$ cat config.mk
export PLATFORM = asap7
export DESIGN_NAME = mem_req_arbiter
export DESIGN_NICKNAME = d
export VERILOG_FILES = /design/src/rtl/constants_pkg.sv /design/src/rtl/mem_req_arbiter_tag_fifo.sv /design/src/rtl/mem_req_arbiter.sv
export SDC_FILE = /design/constraint.sdc
export NUM_CORES = 1
export LEC_CHECK = 0
export CAP_MARGIN = 5
export CORE_MARGIN = 1.5
export CORE_UTILIZATION = 42
export CORNER = TC
export CTS_BUF_LIST = BUFx8_ASAP7_75t_R
export DETAILED_ROUTE_END_ITERATION = 12
export DONT_BUFFER_PORTS = 1
export PLACE_DENSITY_LB_ADDON = 0.08
export SYNTH_ARGS = -nofsm -noshare
export SYNTH_HDL_FRONTEND = slang
export SYNTH_SLANG_ARGS = --single-unit
$ cat constraint.sdc
# times in ps, capacitances in fF
create_clock -name clk -period 270 [get_ports clk]
set_input_delay 27 -clock clk [delete_from_list [all_inputs] [get_ports clk]]
set_output_delay 27 -clock clk [all_outputs]
set_load 1 [all_outputs]
$ cat src/rtl/constants_pkg.sv
// ----------------------------------------------------------------------------
// constants_pkg
// Shared widths for the memory request path and the tag type that names a
// requester. tag_t is sized for the largest supported requester count so the
// same type works for any NUM_REQ build.
// ----------------------------------------------------------------------------
package constants_pkg;

    localparam int ADDR_WIDTH  = 32;
    localparam int DATA_WIDTH  = 32;
    localparam int MAX_NUM_REQ = 4;
    localparam int TAG_WIDTH   = $clog2(MAX_NUM_REQ);

    typedef logic [TAG_WIDTH-1:0] tag_t;

endpackage

$ cat src/rtl/mem_req_arbiter_tag_fifo.sv
// ----------------------------------------------------------------------------
// tag_fifo
// Synchronous FIFO that remembers which requester owns each outstanding
// memory request, in issue order.
//
// Ports:
//   clk, rst          clock, synchronous active-high reset
//   push, push_data   enqueue a tag (ignored when full)
//   pop               dequeue the head tag (ignored when empty)
//   pop_data          current head tag
//   full, empty       occupancy flags
//   count             number of stored tags, 0..DEPTH
// ----------------------------------------------------------------------------
module tag_fifo #(
    parameter int DEPTH = 4,
    parameter int WIDTH = 2
) (
    input  logic                     clk,
    input  logic                     rst,
    input  logic                     push,
    input  logic [WIDTH-1:0]         push_data,
    input  logic                     pop,
    output logic [WIDTH-1:0]         pop_data,
    output logic                     full,
    output logic                     empty,
    output logic [$clog2(DEPTH):0]   count
);

    localparam int PTR_W = $clog2(DEPTH);
    localparam logic [PTR_W:0] FULL_CNT = (PTR_W+1)'(DEPTH);
    localparam logic [PTR_W:0] ONE_CNT  = (PTR_W+1)'(1);

    logic [WIDTH-1:0] mem [DEPTH];
    logic [PTR_W-1:0] wr_ptr;
    logic [PTR_W-1:0] rd_ptr;
    logic             do_push;
    logic             do_pop;

    assign full     = (count == FULL_CNT);
    assign empty    = (count == '0);
    assign do_push  = push & ~full;
    assign do_pop   = pop & ~empty;
    assign pop_data = mem[rd_ptr];

    // Storage needs no reset; only the pointers and count define validity.
    always_ff @(posedge clk) begin
        if (do_push) begin
            mem[wr_ptr] <= push_data;
        end
    end

    // DEPTH is a power of two, so the pointers wrap by plain overflow.
    // A simultaneous push and pop leaves the count untouched.
    always_ff @(posedge clk) begin
        if (rst) begin
            wr_ptr <= '0;
            rd_ptr <= '0;
            count  <= '0;
        end else begin
            if (do_push) begin
                wr_ptr <= wr_ptr + 1'b1;
            end
            if (do_pop) begin
                rd_ptr <= rd_ptr + 1'b1;
            end
            case ({do_push, do_pop})
                2'b10:   count <= count + ONE_CNT;
                2'b01:   count <= count - ONE_CNT;
                default: count <= count;
            endcase
        end
    end

endmodule

$ cat src/rtl/mem_req_arbiter.sv
// ----------------------------------------------------------------------------
// mem_req_arbiter
// Shares one in-order memory port among NUM_REQ requesters. A winner is chosen
// round-robin (or fixed priority when MEM_ARB_STRICT_PRIO_EN is defined), its
// request is passed through to memory, and its index is queued in a tag FIFO
// so that each in-order memory response is routed back to its owner one
// cycle later.
//
// Build option:
//   MEM_ARB_STRICT_PRIO_EN  lowest-index requester always wins; no rr pointer.
//
// Ports:
//   clk, rst                 clock, synchronous active-high reset
//   r_req_vld/rdy/addr       per-requester request channel
//   r_rsp_vld, r_rsp_data    one-hot response valid, shared response data
//   m_req_vld/rdy/addr       memory request channel
//   m_rsp_vld, m_rsp_data    memory response (no backpressure)
//   busy                     requests outstanding or a grant is held
//   err_unexp_rsp            sticky: response arrived with nothing outstanding
// ----------------------------------------------------------------------------
module mem_req_arbiter
    import constants_pkg::*;
#(
    parameter int NUM_REQ   = 2,
    parameter int TAG_DEPTH = 4
) (
    input  logic                          clk,
    input  logic                          rst,
    input  logic [NUM_REQ-1:0]            r_req_vld,
    output logic [NUM_REQ-1:0]            r_req_rdy,
    input  logic [NUM_REQ*ADDR_WIDTH-1:0] r_req_addr,
    output logic [NUM_REQ-1:0]            r_rsp_vld,
    output logic [DATA_WIDTH-1:0]         r_rsp_data,
    output logic                          m_req_vld,
    input  logic                          m_req_rdy,
    output logic [ADDR_WIDTH-1:0]         m_req_addr,
    input  logic                          m_rsp_vld,
    input  logic [DATA_WIDTH-1:0]         m_rsp_data,
    output logic                          busy,
    output logic                          err_unexp_rsp
);

    localparam int CNT_W = $clog2(TAG_DEPTH) + 1;

    logic                  grant_lock;
    tag_t                  grant_idx;
    logic [ADDR_WIDTH-1:0] grant_addr;
`ifndef MEM_ARB_STRICT_PRIO_EN
    tag_t                  rr_ptr;
`endif

    tag_t                  winner;
    logic [ADDR_WIDTH-1:0] win_addr;
    int                    best_dist;
    int                    cand_dist;
    tag_t                  sel_idx;
    logic [ADDR_WIDTH-1:0] sel_addr;
    logic                  handshake;
    logic                  rsp_pop;
    logic [NUM_REQ-1:0]    head_onehot;

    tag_t                  fifo_head;
    logic                  fifo_full;
    logic                  fifo_empty;
    logic [CNT_W-1:0]      fifo_count;

    // Pick the valid requester closest to the search start: distance from
    // rr_ptr in round-robin mode, plain index under fixed priority.
    always_comb begin
        winner    = '0;
        win_addr  = '0;
        best_dist = NUM_REQ;
        cand_dist = 0;
        for (int j = 0; j < NUM_REQ; j++) begin
            if (r_req_vld[j]) begin
`ifdef MEM_ARB_STRICT_PRIO_EN
                cand_dist = j;
`else
                cand_dist = (j + NUM_REQ - int'(rr_ptr)) % NUM_REQ;
`endif
                if (cand_dist < best_dist) begin
                    best_dist = cand_dist;
                    winner    = tag_t'(j);
                end
            end
        end
        for (int j = 0; j < NUM_REQ; j++) begin
            if (tag_t'(j) == winner) begin
                win_addr = r_req_addr[j*ADDR_WIDTH +: ADDR_WIDTH];
            end
        end
    end

    // A held grant overrides the live arbitration result, even if its
    // requester has since dropped valid. Eligibility uses the registered
    // FIFO state, so a pop this cycle cannot open room for a push.
    assign sel_idx    = grant_lock ? grant_idx  : winner;
    assign sel_addr   = grant_lock ? grant_addr : win_addr;
    assign m_req_vld  = ~rst & (grant_lock | ((|r_req_vld) & ~fifo_full));
    assign m_req_addr = m_req_vld ? sel_addr : '0;
    assign handshake  = m_req_vld & m_req_rdy;
    assign rsp_pop    = m_rsp_vld & ~fifo_empty;
    assign busy       = ~rst & (grant_lock | (fifo_count != '0));

    // Acceptance is passed straight through from memory to the selected owner;
    // the head one-hot steers the next registered response.
    always_comb begin
        r_req_rdy   = '0;
        head_onehot = '0;
        for (int j = 0; j < NUM_REQ; j++) begin
            r_req_rdy[j]   = handshake && (tag_t'(j) == sel_idx);
            head_onehot[j] = (tag_t'(j) == fifo_head);
        end
    end

    // Grant lock, arbitration pointer, response register and error flag.
    always_ff @(posedge clk) begin
        if (rst) begin
            grant_lock    <= 1'b0;
            grant_idx     <= '0;
            grant_addr    <= '0;
`ifndef MEM_ARB_STRICT_PRIO_EN
            rr_ptr        <= '0;
`endif
            r_rsp_vld     <= '0;
            r_rsp_data    <= '0;
            err_unexp_rsp <= 1'b0;
        end else begin
            if (handshake) begin
                grant_lock <= 1'b0;
`ifndef MEM_ARB_STRICT_PRIO_EN
                rr_ptr     <= (int'(sel_idx) == NUM_REQ - 1) ? '0 : sel_idx + tag_t'(1);
`endif
            end else if (m_req_vld && !grant_lock) begin
                grant_lock <= 1'b1;
                grant_idx  <= winner;
                grant_addr <= win_addr;
            end

            r_rsp_vld <= rsp_pop ? head_onehot : '0;
            if (rsp_pop) begin
                r_rsp_data <= m_rsp_data;
            end
            if (m_rsp_vld && fifo_empty) begin
                err_unexp_rsp <= 1'b1;
            end
        end
    end

    tag_fifo #(
        .DEPTH (TAG_DEPTH),
        .WIDTH (TAG_WIDTH)
    ) u_tag_fifo (
        .clk       (clk),
        .rst       (rst),
        .push      (handshake),
        .push_data (sel_idx),
        .pop       (rsp_pop),
        .pop_data  (fifo_head),
        .full      (fifo_full),
        .empty     (fifo_empty),
        .count     (fifo_count)
    );

endmodule
==> results of run 1 <==
-- metal layers --
layer,vias up,global-route usage
M7,-,0
M6,0,0
M5,0,0.0375
M1,1935,-
M3,321,0.148
M2,2637,0.170
M4,96,0.0393
-- per-stage QoR --
step / TNS, ps / instances / area (um^2) / util / total power, W
2_1_floorplan: 0 / 542 / 66.0 / - / 0.000824
3_3_place_gp: 0 / 607 / 67.1 / 0.431 / 0.000851
3_5_place_dp: 0 / 607 / 67.1 / 0.431 / 0.000853
4_1_cts: -511 / 667 / 72.9 / 0.469 / 0.00114
5_1_grt: -861 / 668 / 73.1 / 0.470 / 0.00117
6_report: -486 / 668 / 73.1 / 0.470 / 0.00113
-- how the worst max path moves through the flow --
stage | start | endpoint | slack, ps
global route | rr_ptr[0] | m_req_addr[23] | -30
finish | rr_ptr[0] | m_req_addr[23] | -19
global placement | u_tag_fifo.count[0] | m_req_addr[30] | 23
detailed placement | u_tag_fifo.count[0] | m_req_addr[29] | 23
CTS | rr_ptr[0] | m_req_addr[30] | -20
floorplan | u_tag_fifo.count[1] | m_req_addr[10] | 19
-- registers in the layout (all words and copies together), names as in the netlist, named ones only --
name,cells
u_tag_fifo.mem,4
grant_addr,32
u_tag_fifo.rd_ptr,2
r_rsp_data,32
u_tag_fifo.count,3
grant_lock,1
rr_ptr,1
u_tag_fifo.wr_ptr,2
r_rsp_vld,2
grant_idx,1
err_unexp_rsp,1
-- cell usage in the layout, fill, tap and decap left out, types with 3 or more instances in the layout --
master	count
BUFx8	9
DFFHQNx1	82
NAND2x1	39
INVx1	78
AND4x1	3
AND3x1	7
OA211x2	99
INVx6	3
INVx2	3
NOR2x1	5
AND2x2	8
BUFx6f	5
OR3x1	38
BUFx2	38
AO21x1	40
AOI21x1	70
OR2x2	4
BUFx3	18
INVx3	5
-- kinds of logic (layout without fill, tap and decap cells) --
group,Yosys count,in the layout
and+or+nand+nor,109,110
xor gates and xnor gates,4,4
buffers and inverters,129,162
AOI/OAI and AO/OA,217,217
DFF,83,83
-- timing repair --
item | CTS | global route
setup buffers | 4 | 0
resized for setup | 10 | 4
hold buffers | 38 | 0
gates cloned | 2 | 1
endpoints found under the setup margin | 34 | 34
pin swaps | 0 | 2
endpoints found under the hold margin | 39 | 0
-- power groups by stage --
stage | combinational [W] | clock (W) | sequential [W]
floorplan | 0.000309 | 0 | 0.000515
global placement | 0.000334 | 0 | 0.000517
detailed placement | 0.000336 | 0 | 0.000517
CTS | 0.000363 | 0.000277 | 0.000501
global route | 0.000380 | 0.000289 | 0.000503
finish | 0.000362 | 0.000273 | 0.000500
-- area by class of cell --
cell class | instances | area (um^2)
clock inverters | 7 | 0.642
multi-input cells | 331 | 34.8
well taps | 92 | 2.68
inverters | 82 | 3.66
clock buffers | 9 | 1.57
fillers | 819 | 82.5
flip-flops and latches | 83 | 24.2
repair buffers | 64 | 5.51
==> impl_metrics.ini, run 1 <==
[outcome]
status = finished with violations
violations = negative setup slack

[power_and_ir_drop]
p_int_w = 0.000769
switching_share = 0.322
p_leak_nw = 62.3
clkPwrFrac = 0.240
power_switching_w = 0.000365
p_comb_frac = 0.319
seqPwrFrac = 0.441
power.density_nw_per_um2 = 15500
peakVddDrop_mv = 4.16

[floorplan]
die_area_um2 = 241
io_pins = 173
core_area_um2 = 156
die_y_um = 15.5
start_util = 0.424
rows = 46
die_w_um = 15.5

[placed_design]
place.detailed.hpwl_mm = 1.16
port_buffers = 0
dp_slack_ps = 22.7
place_congestion = 0.547

[grt]
grt_pass1_vias = 4672
grt_max_degree = 51
grt_pass1_wl_mm = 2.47
grt_usage = 0.0802
grt_overflow = 0

[critical_path]
startpoint_type = register
worstRegToRegCells = 6
worst-path-buf-inv = 2
crit_family = compound AO/OA/AOI/OAI gates
cpPeakStageDelay_ps = 53
worstPathArrival_ps = 262
crit_fanout = 10
r2r_start = u_tag_fifo.count[2]
r2r-end = u_tag_fifo.count[1]
worstPathCellList = INVx2 -> OAI21x1 -> BUFx3 -> AOI21x1 -> NAND2x1 -> OA211x2
cp_num_cells = 6
cp_data_required_time_ps = 243
rrSetupSlack_ps = 15
worst_setup_path_end_kind = output pin
critical_path_class = reg2out
cpMaxStageDelayCell = DFFHQNx1

[sta]
finalHoldViolations = 0
setup_viol = 33
fin_hold_ws_ps = 3.73
fin_crit_sh = 1.07
layout_min_cycle_time_ps = 289
slew_headroom = 0.513
setup_ws_ps = -19.4
drv_slew = 0
fin_skew_ps = 3.43
worst_pin_slew_ps = 156
fmax_ghz = 3.46
rsz0062_at_grt = true

[clock_network]
cts_buffers = 9
cts_root_buffer = BUFx8
insertion_delay_ps = 55
cts_sinks = 83
worst_setup_hold_path_clk_slew_ps = 21
htreeDepth = 3
clockBufferDepth = 2
cts_tree = done

[drt]
via_per_inst = 7.47
vias = 4989
wl_m3_um = 710
m2_length_um = 643
routed_wirelength_mm = 1.65
ant_nets = 0
wire_per_inst_um = 2.47
drtIter0Drc = 98
route.m4.wl_um = 190
first_pass_iters = 4
drc = 0
top_layer = M5

[logic_synthesis]
synth_compound_area_frac = 0.367
synth.top_cells.by_area = DFFHQNx1 37%, OA211x2 17%, AOI21x1 12%
syn-instance-count = 542
ys_warn_count = 1
synth_commonest_cells = 99 x OA211x2, 83 x DFFHQNx1, 81 x INVx1
post-synth-top-area-fraction = 0.366
synth-xor-area-share = 0.00993
synth-seq-area-share = 0.366
synth.distinct_cells = 28
ys.flop_type = DFFHQNx1
yosys.area_share.simple = 0.148
syn_nets = 644
synth_comb_area_leader = compound AO/OA/AOI/OAI gates
async_flop_share = 0
synth_area_um2 = 66.0
syn_avg_cell_area_um2 = 0.122
yosys_register_bits = 83
yosysMostFrequentCell = OA211x2
synth_area_leader_cell = DFFHQNx1
synth-adder-area-share = 0

[run]
cap_viol_max_count = 0

[worst_hold_path]
worstHoldEndpoint = r_rsp_data[9]
whs_path_depth = 2
worst_hold_path_type = in2reg
min_from = m_rsp_data[9]

[final_layout]
nets = 673
diodes = 0
area_growth_pct = 10.7
final_layout_size_suffix_gt1_frac = 0.356
Note: power is estimated with default switching activity, not from simulation.
==> inputs of run 2 (changes only) <==
Settings changed: ABC_AREA set to 1.
==> run 2 against run 1 <==
Net effect:
- synthesized cell count is 5.9% lower
- power rose by 15%
- cell count increased by 5.2%
- combinational power increased by 34%
- wire length shrank 0.61%
- sequential cell count unchanged
- fmax shrank 2.3%
- critical path depth grew 1
- the flow still finishes with violations (negative setup slack)
- largest cell class unchanged
- count of clock-buffer cells in the layout did not move
- first-iteration DRC count decreased by 17%
==> impl_metrics.ini, run 2 <==
[outcome]
status = finished with violations
violations = negative setup slack

[grt]
grt_overflow = 0
grt_max_degree = 44
grt_pass1_wl_mm = 2.50
grt_usage = 0.0810
grt_pass1_vias = 4816

[logic_synthesis]
syn_nets = 612
post-synth-top-area-fraction = 0.374
syn_avg_cell_area_um2 = 0.127
synth_area_leader_cell = DFFHQNx1
synth-seq-area-share = 0.374
ys.flop_type = DFFHQNx1
synth_compound_area_frac = 0.457
synth_commonest_cells = 101 x AO21x1, 83 x DFFHQNx1, 70 x AOI21x1, 70 x OA21x2, 53 x INVx1
synth-xor-area-share = 0.00519
synth-adder-area-share = 0
synth.distinct_cells = 27
synth_area_um2 = 64.6
yosysMostFrequentCell = AO21x1
yosys.area_share.simple = 0.0618
synth_comb_area_leader = compound AO/OA/AOI/OAI gates
syn-instance-count = 510
yosys_register_bits = 83
async_flop_share = 0
ys_warn_count = 1
synth.top_cells.by_area = DFFHQNx1 37%, AO21x1 14%, AOI21x1 13%

[sta]
setup_ws_ps = -26.2
setup_viol = 67
worst_pin_slew_ps = 155
fin_crit_sh = 1.10
tns_ps = -872
rsz0062_at_grt = true
finalHoldViolations = 0
fin_hold_ws_ps = 0.812
drv_slew = 0
layout_min_cycle_time_ps = 296
slew_headroom = 0.515
fmax_ghz = 3.38
fin_skew_ps = 3.76

[final_layout]
fin_area_um2 = 77.6
final_layout_size_suffix_gt1_frac = 0.388
final_cells = 703
area_growth_pct = 20.0
reg.largest.list = grant_addr (32), r_rsp_data (32), u_tag_fifo.mem (4)
diodes = 0
num-fill-cells = 754
nets = 710
final_common_cell = AO21x1
utilization = 0.516
layout_common_cells = 101 x AO21x1, 98 x BUFx2, 82 x DFFHQNx1

[placed_design]
place_congestion = 0.542
place.detailed.hpwl_mm = 1.09
place_inst = 577
place_area_um2 = 65.4
port_buffers = 0

[critical_path]
crit_fanout = 16
worstPathCellList = NAND2x1 -> INVx2 -> AOI21x1 -> OAI21x1 -> BUFx6f -> AO21x1 -> AOI21x1
startpoint_type = register
worst-path-buf-inv = 2
worstPathArrival_ps = 269
cp_common_cell = AOI21x1
worst_setup_path_end_kind = output pin
critical_path_class = reg2out
cp_data_required_time_ps = 243
crit_family = compound AO/OA/AOI/OAI gates
cpPeakStageDelay_ps = 57
cpMaxStageDelayCell = DFFHQNx1

[floorplan]
start_util = 0.430
die_w_um = 15.4
io_pins = 173
die_y_um = 15.4
die_area_um2 = 237
core_area_um2 = 150
rows = 45

[clock_network]
worst_setup_hold_path_clk_slew_ps = 19
cts_sinks = 83
cts_buffers = 9
insertion_delay_ps = 56
cts_root_buffer = BUFx8
htreeDepth = 3
clockBufferDepth = 2
cts_tree = done

[drt]
routed_wirelength_mm = 1.64
vias = 5087
wire_per_inst_um = 2.34
drtIter0Drc = 81
drc = 0
ant_nets = 0
via_per_inst = 7.24
first_pass_iters = 4

[power_and_ir_drop]
peakVddDrop_mv = 4.69
p_leak_nw = 67.3
power.density_nw_per_um2 = 16800

[worst_hold_path]
worst_hold_path_type = in2reg

[run]
cap_viol_max_count = 0
-- run 2: area by class of cell --
type | count | area [um^2] | share of cell area
Sequential cell | 83 | 24.2 | 0.312
Clock buffer | 9 | 1.57 | 0.0203
Inverter | 58 | 2.76 | 0.0355
Timing Repair inverter | 2 | 0.233 | 0.00301
Clock inverter | 7 | 1.17 | 0.0150
Timing Repair Buffer | 126 | 10.7 | 0.138
Tap cell | 90 | 2.62 | 0.0338
Multi-Input combinational cell | 328 | 34.3 | 0.442
-- run 2: power by group --
part           internal [W]  switching [W]
clock network      0.000131       0.000155
logic              0.000238       0.000246
registers          0.000498      0.0000338
total              0.000867       0.000435
-- run 2: repair_timing --
action	in CTS	in global routing
hold endpoints to repair	67	0
pin swaps	6	29
setup endpoints to repair	34	80
setup buffers	5	2
cloned	2	4
hold buffers	98	0
resized for setup	8	27
-- run 2: worst paths after layout --
path	start	end	slack, ps	depth (start not counted)
hold reg to reg	grant_addr[14]	grant_addr[14]	51	1
hold / removal	m_req_rdy	u_tag_fifo.wr_ptr[0]	0.8	3
setup / recovery	u_tag_fifo.count[0]	m_req_addr[18]	-26	7
setup reg to reg	u_tag_fifo.count[1]	grant_addr[10]	-5	10
-- run 2: per-layer routing --
layer  part of all wire  vias up  GRT usage  wire [um]
M1                    -     1928          -          -
M2                 0.38     2702      0.170        616
M3                 0.45      340      0.149        733
M4                 0.10      115     0.0385        172
M5                0.072        2     0.0400        119
M6                    0        0          0          0
M7                    0        -          0          0
-- run 2: per-stage QoR --
stage | total power, W | worst slack [ps]
after floorplan | 0.000932 | 2.62
after global placement | 0.000972 | 9.64
after detailed placement | 0.000975 | 5.20
after CTS | 0.00130 | -27.4
after global routing | 0.00135 | -37.7
final | 0.00130 | -26.2
-- run 2: logic make-up (layout without fill, tap and decap cells) --
logic type / after synthesis / in the layout
compound gates: 287 / 287
flops: 83 / 83
xor+xnor: 2 / 2
buf+inv: 99 / 202
simple gates: 39 / 39
-- run 2: worst reg2reg max path, stage by stage, from the launching register on --
cell and delay (ps):
DFFHQNx1 58, NAND2x1 17, BUFx3 22, OAI21x1 13, AOI21x1 13, BUFx3 29, NAND2x2 15, NOR2x2 25
BUFx12f 28, AO21x1 30, AOI21x1 14
==> inputs of run 3 (changes only) <==
Settings changed: CORE_ASPECT_RATIO set to 0.9.
==> run 3 against run 2 <==
Net effect:
- die area about the same
- utilization about the same
- register-to-register slack about the same
- power up 0.97%
- first-iteration DRC count up 49%
- the run still ends with negative setup slack unresolved
- sequential power about the same
- sequential cell count unchanged
- global-route usage about the same
- worst hold slack better by 4.1 ps
- worst setup slack better by 2.1 ps
==> impl_metrics.ini, run 3 (synthesized netlist as in run 2, its figures left out) <==
[final_layout]
nets = 718
diodes = 0
final_layout_size_suffix_gt1_frac = 0.399
utilization = 0.516
final_common_cell = AO21x1
layout_common_cells = 101 x AO21x1, 98 x BUFx2, 82 x DFFHQNx1
reg.largest.list = grant_addr (32), r_rsp_data (32), u_tag_fifo.mem (4)
final_cells = 707
area_growth_pct = 20.6

[critical_path]
cp_data_required_time_ps = 243
critical_path_class = reg2out
crit_family = compound AO/OA/AOI/OAI gates
worstPathCellList = NAND2x1 -> INVx2 -> AOI21x1 -> OAI21x1 -> BUFx6f -> AO21x1 -> AOI21x1
worstRegToRegCells = 9
crit_fanout = 16
startpoint = u_tag_fifo.count[1]
cp_common_cell = AOI21x1
worst-path-buf-inv = 2
rrSetupSlack_ps = -5
r2r_start = u_tag_fifo.count[1]
worstPathArrival_ps = 267
cp_num_cells = 7
r2r-end = u_tag_fifo.count[0]
cpPeakStageDelay_ps = 57
worst_setup_path_end_kind = output pin
startpoint_type = register
cpMaxStageDelayCell = DFFHQNx1

[placed_design]
place_inst = 574
place_congestion = 0.532
port_buffers = 0
place.detailed.hpwl_mm = 1.10
dp_slack_ps = 2.25

[run]
cap_viol_max_count = 0

[grt]
grt_pass1_vias = 4891
grt_usage = 0.0806
grt_pass1_wl_mm = 2.46
grt_overflow = 0
grt_max_degree = 44

[drt]
drtIter0Drc = 121
vias = 5025
wl_m3_um = 711
route.m4.wl_um = 175
wire_per_inst_um = 2.31
routed_wirelength_mm = 1.63
first_pass_iters = 2
drc = 0
ant_nets = 0
m2_length_um = 627
via_per_inst = 7.11

[floorplan]
io_pins = 173
die_area_um2 = 237
rows = 43
die_w_um = 16.1
core_area_um2 = 151
die_y_um = 14.8
start_util = 0.428

[sta]
drv_slew = 0
rsz0062_at_grt = true
setup_ws_ps = -24.1
tns_ps = -715
worst_pin_slew_ps = 149
fin_skew_ps = 3.20
layout_min_cycle_time_ps = 294
slew_headroom = 0.534
setup_viol = 44
fmax_ghz = 3.40
finalHoldViolations = 0
fin_crit_sh = 1.09

[clock_network]
insertion_delay_ps = 54
cts_tree = done
worst_setup_hold_path_clk_slew_ps = 18
cts_sinks = 83
htreeDepth = 3
clockBufferDepth = 2
cts_root_buffer = BUFx8
cts_buffers = 9

[power_and_ir_drop]
peakVddDrop_mv = 4.62
clkPwrFrac = 0.209
power_switching_w = 0.000425
power.density_nw_per_um2 = 16900
p_leak_nw = 68.8
p_comb_frac = 0.386
switching_share = 0.323
seqPwrFrac = 0.405
p_int_w = 0.000890

[outcome]
violations = negative setup slack
status = finished with violations

[worst_hold_path]
whs_path_depth = 3
min_from = m_rsp_vld
worst_hold_path_type = in2reg
worstHoldEndpoint = err_unexp_rsp
==> run 3: per-stage QoR <==
| step | cell area, um^2 | hold WS [ps] | total power (W) |
|---|---|---|---|
| detailed placement | 65.4 | 29.1 | 0.000969 |
| global route | 78.0 | 3.02 | 0.00136 |
| finish | 78.0 | 4.92 | 0.00131 |
| global placement | 65.4 | 29.3 | 0.000966 |
| CTS | 75.6 | 2.48 | 0.00129 |
| floorplan | 64.8 | 37.8 | 0.000932 |
==> run 3: how the worst max path moves through the flow <==
stage | end | slack [ps]
floorplan | u_tag_fifo.count[2] | 3
global placement | u_tag_fifo.mem[3][0] | 6
detailed placement | u_tag_fifo.mem[3][0] | 2
CTS | m_req_addr[1] | -28
global route | m_req_addr[1] | -36
finish | m_req_addr[28] | -24
==> run 3: per-layer routing <==
layer	track usage	vias to the layer above	part of all wire
M1	-	1944	-
M3	0.150	328	0.44
M2	0.168	2644	0.38
M5	0.0337	0	0.072
M4	0.0448	109	0.11
M6	0	0	0
M7	0	-	0
==> run 3: cell type report <==
cell class,count,area (um^2)
Sequential cell,83,24.2
Clock buffer,10,1.75
Clock inverter,6,0.496
Tap cell,86,2.51
Multi-Input combinational cell,328,34.5
Fill cell,765,73.1
Inverter,58,2.87
Timing Repair Buffer,136,11.7
==> run 3: power groups by stage <==
| stage | registers, W | clock network (W) | logic [W] |
|---|---|---|---|
| CTS | 0.000533 | 0.000281 | 0.000472 |
| detailed placement | 0.000548 | 0 | 0.000421 |
| global placement | 0.000548 | 0 | 0.000419 |
| floorplan | 0.000545 | 0 | 0.000387 |
| finish | 0.000533 | 0.000274 | 0.000507 |
| global route | 0.000536 | 0.000289 | 0.000534 |
==> run 3: what timing repair did <==
item / 4_1_cts / 5_1_grt
cloned: 2 / 5
setup buffers: 6 / 8
hold endpoints to repair: 67 / 0
gates resized for setup: 7 / 34
pin swaps: 3 / 20
hold buffers: 98 / 0
setup endpoints to repair: 34 / 87
==> run 3: worst reg2reg max path, delay by kind of cell (launching register included) <==
| family | cells | stage delay (ps) |
|---|---|---|
| and+or+nand+nor | 3 | 52 |
| xor gates and xnor gates | 2 | 66 |
| DFF | 1 | 58 |
| AOI/OAI and AO/OA | 2 | 34 |
| buffers and inverters | 2 | 54 |
